--- src/rtl/gate_test_sequencer.sv ---
// Exhaustive tester for a 2-input gate: walks vectors 00..11, lets each settle DIV cycles,
// then checks dut_out against the truth table chosen by op. Repeats for LOOPS passes.
module gate_test_sequencer #(
   parameter int unsigned DIV   = 4,
   parameter int unsigned LOOPS = 1,
   parameter int unsigned CW    = 8
) (
   input  logic          clk,
   input  logic          rst,
   input  logic          start,
   input  logic          abort,
   input  logic [2:0]    op,
   input  logic          dut_out,
   output logic          in1,
   output logic          in0,
   output logic [1:0]    vec_idx,
   output logic          busy,
   output logic          done,
   output logic          pass,
   output logic          cfg_err,
   output logic [CW-1:0] err_cnt,
   output logic [3:0]    fail_mask
);

   localparam int unsigned   DW        = (DIV > 1) ? $clog2(DIV) : 1;
   localparam int unsigned   LW        = (LOOPS > 1) ? $clog2(LOOPS) : 1;
   localparam logic [DW-1:0] DIV_LAST  = DW'(DIV - 1);
   localparam logic [LW-1:0] LOOP_LAST = LW'(LOOPS - 1);
   localparam logic [CW-1:0] ERR_MAX   = {CW{1'b1}};

   typedef enum logic [1:0] {StIdle, StApply, StCheck, StDone} state_e;

   state_e        state;
   logic [2:0]    op_latched;
   logic [DW-1:0] div_cnt;
   logic [LW-1:0] loop;
   logic          exp_out;
   logic          mismatch;
   logic [CW-1:0] err_next;

   // The gate inputs always mirror the registered vector index.
   assign {in1, in0} = vec_idx;

   always_comb begin
      exp_out = 1'b0;
      case (op_latched)
         3'd0:    exp_out = in1 & in0;
         3'd1:    exp_out = in1 | in0;
         3'd2:    exp_out = in1 ^ in0;
         3'd3:    exp_out = ~(in1 & in0);
         3'd4:    exp_out = ~(in1 | in0);
         3'd5:    exp_out = ~(in1 ^ in0);
         default: exp_out = 1'b0;
      endcase
   end

   assign mismatch = (dut_out != exp_out);
   assign err_next = (err_cnt == ERR_MAX) ? err_cnt : err_cnt + CW'(1);

   always_ff @(posedge clk) begin
      if (rst) begin
         state      <= StIdle;
         op_latched <= 3'd0;
         div_cnt    <= '0;
         loop       <= '0;
         vec_idx    <= 2'd0;
         busy       <= 1'b0;
         done       <= 1'b0;
         pass       <= 1'b0;
         cfg_err    <= 1'b0;
         err_cnt    <= '0;
         fail_mask  <= 4'd0;
      end else begin
         unique case (state)
            StIdle, StDone: begin
               if (start) begin
                  op_latched <= op;
                  err_cnt    <= '0;
                  fail_mask  <= 4'd0;
                  pass       <= 1'b0;
                  loop       <= '0;
                  vec_idx    <= 2'd0;
                  div_cnt    <= '0;
                  if (op >= 3'd6) begin
                     state   <= StDone;
                     busy    <= 1'b0;
                     done    <= 1'b1;
                     cfg_err <= 1'b1;
                  end else begin
                     state   <= StApply;
                     busy    <= 1'b1;
                     done    <= 1'b0;
                     cfg_err <= 1'b0;
                  end
               end
            end

            StApply: begin
               if (abort) begin
                  state   <= StIdle;
                  vec_idx <= 2'd0;
                  div_cnt <= '0;
                  loop    <= '0;
                  busy    <= 1'b0;
                  done    <= 1'b0;
               end else if (div_cnt == DIV_LAST) begin
                  state <= StCheck;
               end else begin
                  div_cnt <= div_cnt + DW'(1);
               end
            end

            StCheck: begin
               if (abort) begin
                  // Abort discards this cycle's comparison; partial results stay visible.
                  state   <= StIdle;
                  vec_idx <= 2'd0;
                  div_cnt <= '0;
                  loop    <= '0;
                  busy    <= 1'b0;
                  done    <= 1'b0;
               end else begin
                  if (mismatch) begin
                     err_cnt            <= err_next;
                     fail_mask[vec_idx] <= 1'b1;
                  end
                  div_cnt <= '0;
                  if (vec_idx != 2'd3) begin
                     vec_idx <= vec_idx + 2'd1;
                     state   <= StApply;
                  end else if (loop != LOOP_LAST) begin
                     loop    <= loop + LW'(1);
                     vec_idx <= 2'd0;
                     state   <= StApply;
                  end else begin
                     state <= StDone;
                     busy  <= 1'b0;
                     done  <= 1'b1;
                     pass  <= !mismatch && (err_cnt == '0) && !cfg_err;
                  end
               end
            end
         endcase
      end
   end

   assert property (@(posedge clk) disable iff (rst) !(busy && done));
   assert property (@(posedge clk) disable iff (rst) busy |-> !cfg_err);

endmodule

--- config.mk ---
export PLATFORM = asap7
export DESIGN_NAME = gate_test_sequencer
export DESIGN_NICKNAME = d
export VERILOG_FILES = /design/src/rtl/gate_test_sequencer.sv
export SDC_FILE = /design/constraint.sdc
export NUM_CORES = 1
export LEC_CHECK = 0
export BUFFER_PORTS_ARGS = -buffer_cell BUFx4_ASAP7_75t_R
export CAP_MARGIN = 40
export CORE_MARGIN = 2
export CORE_UTILIZATION = 57
export CORNER = BC
export CTS_CLUSTER_DIAMETER = 15
export DETAILED_ROUTE_END_ITERATION = 8
export HOLD_SLACK_MARGIN = 10.0
export PLACE_DENSITY_LB_ADDON = 0.15
export SLEW_MARGIN = 5
export SYNTH_ARGS = -nofsm -noshare
export SYNTH_HDL_FRONTEND = slang
export SYNTH_SLANG_ARGS = --single-unit
--- constraint.sdc ---
# times in ps, capacitances in fF
create_clock -name clk -period 297 [get_ports clk]
set_input_delay 59.4 -clock clk [delete_from_list [all_inputs] [get_ports clk]]
set_output_delay 59.4 -clock clk [all_outputs]
set_load 3 [all_outputs]
* Word-level counts from Yosys, hierarchy flattened
Index checks and enable logic that the tools add are counted.
** Cells by class
- Reductions and logical operators :: 19
- Magnitude comparators :: 3
- Add/sub/neg operators :: 4
- Multiplexer cells :: 51
- Bitwise operators :: 7
- Equal/unequal tests :: 24
** Operator list (count)
- $mux W8 :: 4
- $mux W2 :: 14
- $mux W1 :: 19
- $pmux W2 S3 :: 3
- $ne A2 B2 Y1 const B :: 8
- $pmux W8 S2 :: 1
- $mux W4 :: 3
- $ne A3 B3 Y1 const B :: 4
- $reduce_and A5 Y1 :: 2
- $pmux W1 S3 :: 3
- $add A8 B1 Y8 const B :: 1
- $eq A8 B8 Y1 const B :: 1
- $logic_not A8 Y1 :: 1
- $pmux W4 S2 :: 1
- $reduce_and A4 Y1 :: 2
- $eq A2 B2 Y1 const B :: 3
- $eq A3 B2 Y1 const B :: 2
- $eq A3 B3 Y1 const B :: 2
- $pmux W1 S6 :: 1
- $reduce_and A2 Y1 :: 3
- $reduce_and A3 Y1 :: 2
- $add A2 B1 Y2 const B :: 2
- $ne A4 B4 Y1 const B :: 1
- $or A4 B4 Y4 :: 1
- 19 further kinds :: 24
** Word-level totals
- Input bits :: 8
- Bits in registers :: 26
- Word-level logic and storage cells :: 119
- Output and inout port bits :: 20

* Longest topological paths before layout
Gate-level depths: netlist (run 1).
- Depth after elaboration :: 11
- Gate-level depth with buffers :: 8
- Mapped depth without buffers :: 6

* Worst setup path before layout (run 1)
OpenSTA, ideal clock, no wires.
- Path type :: register to register
- Start point :: register vec_idx[1]
- End point :: register fail_mask[1]
- Period minus slack after synthesis :: 220.8 ps
- Cell stages (with the launch flop) :: 9
- Arrival time :: 206.0 ps
- Setup time :: 14.7 ps
- Path slack :: 76.2 ps
- Data required time :: 282.3 ps
- Cells stage by stage :: DFFHQNx1 BUFx6f AND3x1 AO211x2 NOR3x1 OR5x2 BUFx6f OR3x1 AOI21x1
** Between the ends
- Cells in the longest elaborated chain, start to end :: 8
- Elaborated cells on any way between the ends :: 19
- Classes of those cells :: order compare (2); eq/ne (2); mux (6); bitwise (7); reduce/logical (2)
** Ends and longest elaborated chain
- from (decl) :: RTL line 16 : output logic [1:0] vec_idx,
- from (signal assigned) :: RTL line 129 : vec_idx <= vec_idx + 2'd1;
- $lt A2 B3 Y1 (not written as such) or $ge A2 B1 Y1 (tied branches) :: RTL line 125 : fail_mask[vec_idx] <= 1'b1;
- $logic_and A1 B1 Y1 (not written as such) :: RTL line 125
- $mux W1 (not written as such) :: RTL line 125
- $demux W1 S2 :: RTL line 125
- $or A4 B4 Y4 (no source line)
- $mux W4 :: RTL line 123 : if (mismatch) begin
- $mux W4 :: RTL line 114 : if (abort) begin
- $pmux W4 S2 :: RTL line 74 : unique case (state)
- to (signal assigned) :: RTL line 72 : fail_mask <= 4'd0;
- to (signal assigned) :: RTL line 79 : fail_mask <= 4'd0;
- to (signal, indexed assignment) :: RTL line 125
- to (decl) :: RTL line 22 : output logic [3:0] fail_mask
Several ways; a longest one is shown, not always the timed one. The select of a mux whose other input is x is not followed.
A chain may end at the register's enable or synchronous reset.

* Final worst setup path (run 1)
- Start point :: register vec_idx[1]
- End point :: register err_cnt[2]
** Between the ends
- Cells in the longest elaborated chain, start to end :: 6
- Elaborated cells on any way between the ends :: 10
- Classes of those cells :: eq/ne (2); mux (1); bitwise (6); reduce/logical (1)
** Ends and longest elaborated chain
- $xor A1 B1 Y1 (tied with other cells) :: RTL line 49, 52
- $not A1 Y1 (on tied branches) :: RTL line 52, 50, 51
- $pmux W1 S6 (*) :: RTL line 46 : case (op_latched)
- $ne A1 B1 Y1 (*) :: RTL line 57 : assign mismatch = (dut_out != exp_out);
- $ne A2 B2 Y1 (no source line) (*)
- $reduce_and A5 Y1 (no source line) (*)
- to (signal assigned) :: RTL line 124 : err_cnt <= err_next;
- to (decl) :: RTL line 21 : output logic [CW-1:0] err_cnt,
Mark *: on every way between the ends. The rest lies on a longest branch, timed or not.

==> results of run 1 <==
[path summary, 6_finish.rpt]
path	startpoint	endpoint	slack [ps]	depth (start not counted)
setup / recovery	vec_idx[1]$_SDFFE_PP0P_	err_cnt[2]$_SDFFE_PP0P_	53	6
hold / removal	fail_mask[2]$_SDFFE_PP0P_	fail_mask[2]$_SDFFE_PP0P_	38	1
hold reg to reg	fail_mask[2]$_SDFFE_PP0P_	fail_mask[2]$_SDFFE_PP0P_	38	1
setup reg to reg	vec_idx[1]$_SDFFE_PP0P_	err_cnt[2]$_SDFFE_PP0P_	53	6
[cells in the mapped netlist (2+ instances only)]
cell      count
NOR2x1       12
OA21x2       14
OA211x2      10
AND3x1        8
BUFx2         6
OR4x1         7
BUFx6f        3
INVx1        27
OR3x1        12
AND2x2        4
OAI21x1       8
AO21x1       16
AND4x1        4
AND5x1        4
NAND2x1       5
OR2x2         3
AOI211x1      5
AOI21x1       5
DFFHQNx1     25
BUFx3         2
[layout make-up]
cell class | count | area, sq um
fill | 233 | 12.7
clock buffer | 4 | 0.452
tap | 46 | 1.34
inverter | 29 | 1.40
multi-input combinational | 127 | 13.3
timing repair buffer | 27 | 2.76
sequential | 25 | 7.29
[through the flow]
stage	cell area, sq um	hold WS (ps)	utilization
finish	26.6	38.4	0.677
global route	26.6	40.2	0.677
CTS	26.6	38.2	0.677
detailed placement	26.1	36.5	0.666
global placement	26.1	36.2	0.666
floorplan	23.2	35.3	-
[per-layer routing]
layer,part of all wire,wire length (microns)
M6,0,0
M2,0.39,180
M3,0.52,238
M5,0.020,9
M4,0.069,32
M7,0,0
[where the power goes]
group	internal [uW]	leakage [uW]	switching [uW]
combinational	59.1	0.0122	61.8
sequential	141	0.00409	14.7
clock	36.8	0.000359	40.8
total	237	0.0167	117
[registers in the layout, summed over array words and instances, names as in the netlist]
signal and cells:
busy 1, cfg_err 1, div_cnt 2, done 1, err_cnt 8, fail_mask 4, op_latched 3, pass 1
state 2, vec_idx 2
[cells by family (layout without fill, tap and decap cells)]
family / count (synthesis) / after routing
buffers and inverters: 41 / 60
DFF: 25 / 25
and+or+nand+nor: 66 / 66
xor gates and xnor gates: 2 / 2
AOI/OAI and AO/OA: 59 / 59
[worst max-delay path: cells and delay by family, from the launching register on]
family	cells	cell delay, ps
DFF	1	70
and+or+nand+nor	4	131
AOI/OAI and AO/OA	2	28
==> flow_summary.yaml, run 1 <==
run_status:
  status: "finished clean"
logic_synthesis:
  ys_types: 33
  synth-xor-area-share: 0.0138
  yosys_warnings: 1
  avgSynthCellArea_sq_um: 0.120
  synthAdderAreaFrac: 0
  synth_area_leaders: "DFFHQNx1 31%, OA21x2 6.2%, AO21x1 6.0%"
  yosysSeqAreaShare: 0.314
  synth_nets: 201
  postSynth.topFlopCell: "DFFHQNx1"
  post-synth-top-area-cell: "DFFHQNx1"
  syn_inst: 193
  netlist_area_sq_um: 23.2
  synth-seq-cells: 25
  synth_comb_area_leader: "compound AO/OA/AOI/OAI gates"
  synth_top_area_frac: 0.314
  synth_compound_area_frac: 0.286
  synthSimpleGateAreaFrac: 0.275
  synth-async-reset-ratio: 0
clock_network:
  cts_tree: "done"
  cts_root_buffer: "BUFx2"
  cts_setup_buffers: 0
  cts_max_path_buffers: 2
  ctsResizeCount: 0
  htreeDepth: 1
  clock_sinks: 25
  cts_buffers: 3
  clk_pin_slew_ps: 34
  clkLatencyLatePin_ps: 38
  cts.hold.buffers_added: 0
finish:
  fin_cells: 258
  n_antenna_cell: 0
  layout_common_cells: "27 x INVx1, 27 x BUFx4, 25 x DFFHQNx1"
  area_growth_pct: 14.6
  drive_gt1_frac: 0.344
  nNetsFinal: 221
global_route:
  grt-busiest-layer: "M2"
  grt_usage: 0.0529
  grtUsagem2: 0.114
  use_m3: 0.111
  grtUsagem4: 0.0170
  grt_start_max_net_pins: 17
  grt_pass1_wl_microns: 766
  grt_pass1_vias: 1673
  grt_overflow: 0
routing:
  wl_microns: 461
  num_vias: 1749
  wl_per_cell_microns: 1.79
  dr.pass1.iters: 3
  drtAntennaViolNets: 0
  drc: 0
  via_per_inst: 6.78
  first_iter_violations: 40
placed_design:
  dp_hpwl_microns: 363
  dp_cells: 254
  gp_congestion: 0.496
  place_ws_ps: 55.7
  io_buffers: 27
floorplanning:
  placementRows: 23
  die-height_microns: 10.4
  dieArea_sq_um: 108
  die_x_microns: 10.4
  start_util: 0.591
  ios: 28
  core_sq_um: 39.2
power_and_ir_drop:
  p_leak_uw: 0.0167
  ir_worst_vdd_v: 0.00395
  cellPowerDensity_nw_per_um2: 13300
  finalPower_uw: 354
run:
  timing.max_cap.violations: 0
sta:
  hold_viol_final: 0
  period_minus_slack_ps: 244
  setup_violations: 0
  tns_ps: 0
  maxSlewHeadroom: 0.732
  fin_ws_ps: 53.1
  finalCritPeriodShare: 0.821
  drv_slew: 0
  skew_ps: 4.63
  tightestPinTransition_ps: 85.7
  rsz0062_at_grt: "no"
  fmax_mhz: 4100
critical_path:
  crit_path_cell_trace: "AND3x1 -> AO211x2 -> NOR3x1 -> OR5x2 -> OR3x1 -> OAI21x1"
  end_kind: "flip-flop"
  cp.arrival_ps: 271
  crit_slowest_cell: "DFFHQNx1"
  path_class: "flip-flop to flip-flop"
  required_ps: 324
  startpoint_type: "flip-flop"
  worstPathMaxFanout: 15
  max_stage_delay_ps: 70
hold_path:
  hold_class: "flip-flop to flip-flop"
(Power assumes the default switching activity.)
==> run 2: changes to the inputs <==
==> constraint.sdc (replaced) <==
# times in ps, capacitances in fF
create_clock -name clk -period 250 [get_ports clk]
set_input_delay 50 -clock clk [delete_from_list [all_inputs] [get_ports clk]]
set_output_delay 50 -clock clk [all_outputs]
set_load 3 [all_outputs]
==> run 2 against run 1 <==
- critical endpoint unchanged
- final cell count rose by 1.6%
- clock-buffer cell count stayed put
- clock skew shrank 1.1 ps
==> flow_summary.yaml, run 2 (synthesis gave the netlist of run 1 again) <==
floorplanning:
  ios: 28
  core_sq_um: 39.2
  die-height_microns: 10.4
  die_x_microns: 10.4
  start_util: 0.591
  dieArea_sq_um: 108
  placementRows: 23
power_and_ir_drop:
  p_leak_uw: 0.0170
  cellPowerDensity_nw_per_um2: 15000
  ir_worst_vdd_v: 0.00453
clock_network:
  cts_setup_buffers: 0
  cts_root_buffer: "BUFx2"
  ctsResizeCount: 0
  cts_max_path_buffers: 2
  cts_buffers: 3
  clkLatencyLatePin_ps: 38
  clk_pin_slew_ps: 32
  cts.hold.buffers_added: 0
  clock_sinks: 25
  htreeDepth: 1
  cts_tree: "done"
run:
  timing.max_cap.violations: 0
finish:
  multi_input_area_sq_um: 13.3
  drive_gt1_frac: 0.356
  nNetsFinal: 225
  largest_register_ffs: 8
  largest_register: "err_cnt"
  area_growth_pct: 15.4
  n_fill_cell: 232
  seqCellArea_sq_um: 7.29
  n_antenna_cell: 0
  layout_common_cells: "27 x INVx1, 27 x BUFx4, 25 x DFFHQNx1"
  top_regs: "err_cnt: 8 flops, fail_mask: 4 flops, op_latched: 3 flops"
  fin_util: 0.682
run_status:
  status: "finished clean"
sta:
  finalCritPeriodShare: 0.953
  fmax_mhz: 4200
  tightestPinTransition_ps: 77.0
  period_minus_slack_ps: 238
  rsz0062_at_grt: "no"
  hold_viol_final: 0
  maxSlewHeadroom: 0.759
  setup_violations: 0
  skew_ps: 3.52
  holdWs_ps: 32.5
  tns_ps: 0
  drv_slew: 0
routing:
  drc: 0
  wl_microns: 468
  num_vias: 1774
  via_per_inst: 6.77
  first_iter_violations: 76
  wl_per_cell_microns: 1.79
  dr.pass1.iters: 2
  drtAntennaViolNets: 0
critical_path:
  max_stage_delay_ps: 68
  worstPathMaxFanout: 15
  crit_path_cell_trace: "INVx5 -> OR4x1 -> AND5x1 -> OR5x2 -> OR3x1 -> OAI21x1"
  cp.arrival_ps: 265
  startpoint_type: "flip-flop"
  path_class: "flip-flop to flip-flop"
  required_ps: 277
  end_kind: "flip-flop"
  path_buf_inv: 1
  crit_slowest_cell: "DFFHQNx1"
  cpLargestDelayFamily: "simple AND/OR/NAND/NOR gates"
global_route:
  grt_overflow: 0
  grt_start_max_net_pins: 17
  grt_pass1_wl_microns: 779
  grt_pass1_vias: 1700
  grt_usage: 0.0537
placed_design:
  dp_hpwl_microns: 366
  gp_congestion: 0.497
  io_buffers: 27
hold_path:
  hold_class: "primary input to flip-flop"
## run 2: layout make-up
cell class | instances | area share
inverters | 29 | 0.0523
flip-flops and latches | 25 | 0.272
repair buffers | 31 | 0.116
well taps | 46 | 0.0501
clock buffers | 4 | 0.0109
multi-input cells | 127 | 0.498
## run 2: worst paths after layout
path	slack (ps)	depth (start not counted)	from	endpoint
setup / recovery	12	6	vec_idx[0]$_SDFFE_PP0P_	err_cnt[2]$_SDFFE_PP0P_
hold / removal	33	2	rst	vec_idx[0]$_SDFFE_PP0P_
setup reg to reg	12	6	vec_idx[0]$_SDFFE_PP0P_	err_cnt[2]$_SDFFE_PP0P_
hold reg to reg	38	1	fail_mask[1]$_SDFFE_PP0P_	fail_mask[1]$_SDFFE_PP0P_
## run 2: worst reg2reg max path: stages, from the launching register on
cell and delay (ps):
DFFHQNx1 68, INVx5 11, OR4x1 33, AND5x1 20
OR5x2 56, OR3x1 32, OAI21x1 7
## run 2: power by group
part / switching (uW) / leakage (uW) / internal (uW)
clock network: 46.8 / 0.000174 / 21.6
registers: 14.4 / 0.00409 / 168
logic: 77.2 / 0.0128 / 72.5
## run 2: layer usage
metal,track usage,wire length (microns)
M2,0.113,176
M3,0.116,242
M4,0.0159,38
M5,0.0122,9
M6,0,0
M7,0,0
## run 2: stage by stage
step	total power [uW]	setup slack, ps	cells	area, sq um
final	400	11.9	262	26.8
after global routing	412	7.25	262	26.8
after CTS	400	14.3	262	26.8
after detailed placement	337	14.0	258	26.5
after global placement	335	18.9	258	26.5
after floorplan	317	29.2	193	23.2
==> run 3: changes to the inputs <==
--- a/config.mk
+++ b/config.mk
@@ -5,9 +5,9 @@
 export SDC_FILE = /design/constraint.sdc
 export NUM_CORES = 1
 export LEC_CHECK = 0
+export ABC_CLOCK_PERIOD_IN_PS = 250
 export BUFFER_PORTS_ARGS = -buffer_cell BUFx4_ASAP7_75t_R
 export CAP_MARGIN = 40
-export CORE_MARGIN = 2
 export CORE_UTILIZATION = 57
 export CORNER = BC
 export CTS_CLUSTER_DIAMETER = 15
==> run 3 against run 2 <==
- routed wire length down 3.6%
- final cell count grew 0.38%
- combinational power about the same
- largest cell class unchanged
- sequential cell count is the same
- sequential power hardly changed
==> flow_summary.yaml, run 3 (synthesis gave the netlist of run 1 again) <==
critical_path:
  rr_startpoint: "vec_idx[0]$_SDFFE_PP0P_"
  endpoint: "err_cnt[2]$_SDFFE_PP0P_"
  required_ps: 277
  path_class: "flip-flop to flip-flop"
  cpLargestDelayFamily: "simple AND/OR/NAND/NOR gates"
  timing.rr.end: "err_cnt[2]$_SDFFE_PP0P_"
  crit_start: "vec_idx[0]$_SDFFE_PP0P_"
  worst-path-stages: 6
  path_buf_inv: 1
  max_stage_delay_ps: 69
  cp.arrival_ps: 267
  end_kind: "flip-flop"
  worstPathMaxFanout: 15
  startpoint_type: "flip-flop"
  crit_slowest_cell: "DFFHQNx1"
  r2r_slack_ps: 11
  rr_worst_depth: 6
  crit_path_cell_trace: "INVx5 -> OR4x1 -> AND5x1 -> OR5x2 -> OR3x1 -> OAI21x1"
sta:
  finalCritPeriodShare: 0.958
  tightestPinTransition_ps: 75.9
  rsz0062_at_grt: "no"
  fmax_mhz: 4180
  tns_ps: 0
  skew_ps: 3.00
  setup_violations: 0
  drv_slew: 0
  maxSlewHeadroom: 0.763
  hold_viol_final: 0
  period_minus_slack_ps: 239
clock_network:
  cts_tree: "done"
  cts.hold.buffers_added: 0
  ctsResizeCount: 0
  clock_sinks: 25
  cts_root_buffer: "BUFx2"
  cts_max_path_buffers: 2
  htreeDepth: 1
  clk_pin_slew_ps: 33
  clkLatencyLatePin_ps: 38
  cts_setup_buffers: 0
  cts_buffers: 3
routing:
  drc: 0
  wl_per_cell_microns: 1.71
  drtAntennaViolNets: 0
  num_vias: 1793
  first_iter_violations: 28
  wl_microns: 451
  dr.pass1.iters: 3
  via_per_inst: 6.82
power_and_ir_drop:
  seqPwrFrac: 0.426
  swShare: 0.333
  switchingPower_uw: 142
  comb_power_share: 0.355
  p_int_uw: 284
  p_leak_uw: 0.0173
  ir_worst_vdd_v: 0.00482
  cellPowerDensity_nw_per_um2: 15800
  clockPowerShare: 0.220
finish:
  layout_common_cells: "27 x INVx1, 27 x BUFx4, 25 x DFFHQNx1"
  largest_register_ffs: 8
  largest_register: "err_cnt"
  top_regs: "err_cnt: 8 flops, fail_mask: 4 flops, op_latched: 3 flops"
  nNetsFinal: 226
  n_antenna_cell: 0
  n_fill_cell: 216
  fin_util: 0.688
  area_growth_pct: 16.5
  drive_gt1_frac: 0.359
placed_design:
  io_buffers: 27
  gp_congestion: 0.479
  dp_hpwl_microns: 344
global_route:
  grt_overflow: 0
  grt_start_max_net_pins: 17
  grt_pass1_vias: 1732
  grt_usage: 0.0832
  grt_pass1_wl_microns: 750
run:
  timing.max_cap.violations: 0
floorplanning:
  dieArea_sq_um: 70.2
  core_sq_um: 39.2
  ios: 28
  die-height_microns: 8.38
  start_util: 0.591
  die_x_microns: 8.38
  placementRows: 23
run_status:
  status: "finished clean"
hold_path:
  hold_class: "primary input to flip-flop"
run 3: cell count changes in the layout (fill, tap and decap cells not counted):
cell and delta:
BUFx12 +1, BUFx3 +1, BUFx2 -1
run 3: stage by stage:
step / hold slack (ps) / instance area (sq um) / total power, uW / instances / setup WS (ps)
finish: 31.5 / 27.0 / 426 / 263 / 10.5
global route: 32.2 / 27.0 / 436 / 263 / 6.72
floorplan: 35.3 / 23.2 / 317 / 193 / 29.2
CTS: 31.7 / 27.0 / 425 / 263 / 13.5
global placement: 36.2 / 26.6 / 335 / 259 / 18.9
detailed placement: 36.5 / 26.6 / 338 / 259 / 15.7
run 3: worst min-delay path by stage:
| stage | depth (start not counted) | from | endpoint |
|---|---|---|---|
| floorplan | 1 | fail_mask[1]$_SDFFE_PP0P_ | fail_mask[1]$_SDFFE_PP0P_ |
| global placement | 1 | fail_mask[2]$_SDFFE_PP0P_ | fail_mask[2]$_SDFFE_PP0P_ |
| detailed placement | 1 | fail_mask[2]$_SDFFE_PP0P_ | fail_mask[2]$_SDFFE_PP0P_ |
| CTS | 2 | rst | done$_SDFFE_PP0P_ |
| global route | 2 | rst | vec_idx[1]$_SDFFE_PP0P_ |
| finish | 2 | rst | done$_SDFFE_PP0P_ |
run 3: power groups by stage:
stage	combinational [uW]	clock (uW)	sequential (uW)
floorplan	135	0	182
global placement	148	0	187
detailed placement	150	0	187
CTS	151	92.5	181
global route	157	96.6	183
finish	151	93.6	182
run 3: worst reg2reg max path: stages (launching register included):
cell and delay (ps):
DFFHQNx1 69, INVx5 12, OR4x1 33, AND5x1 19, OR5x2 56, OR3x1 33, OAI21x1 7
run 3: layout make-up:
cell class                      instances  area [sq um]  area share
Multi-Input combinational cell        127          13.3       0.494
Clock buffer                            4         0.452      0.0167
Tap cell                               46          1.34      0.0497
Timing Repair Buffer                   32          3.19       0.118
Sequential cell                        25          7.29       0.270
Inverter                               29          1.40      0.0518
run 3: routing by layer:
layer / vias up / global-route usage / wire (microns)
M1: 721 / - / -
M2: 961 / 0.178 / 161
M3: 92 / 0.182 / 241
M4: 19 / 0.0240 / 38
M5: 0 / 0.0183 / 10
M6: 0 / 0 / 0
M7: - / 0 / 0
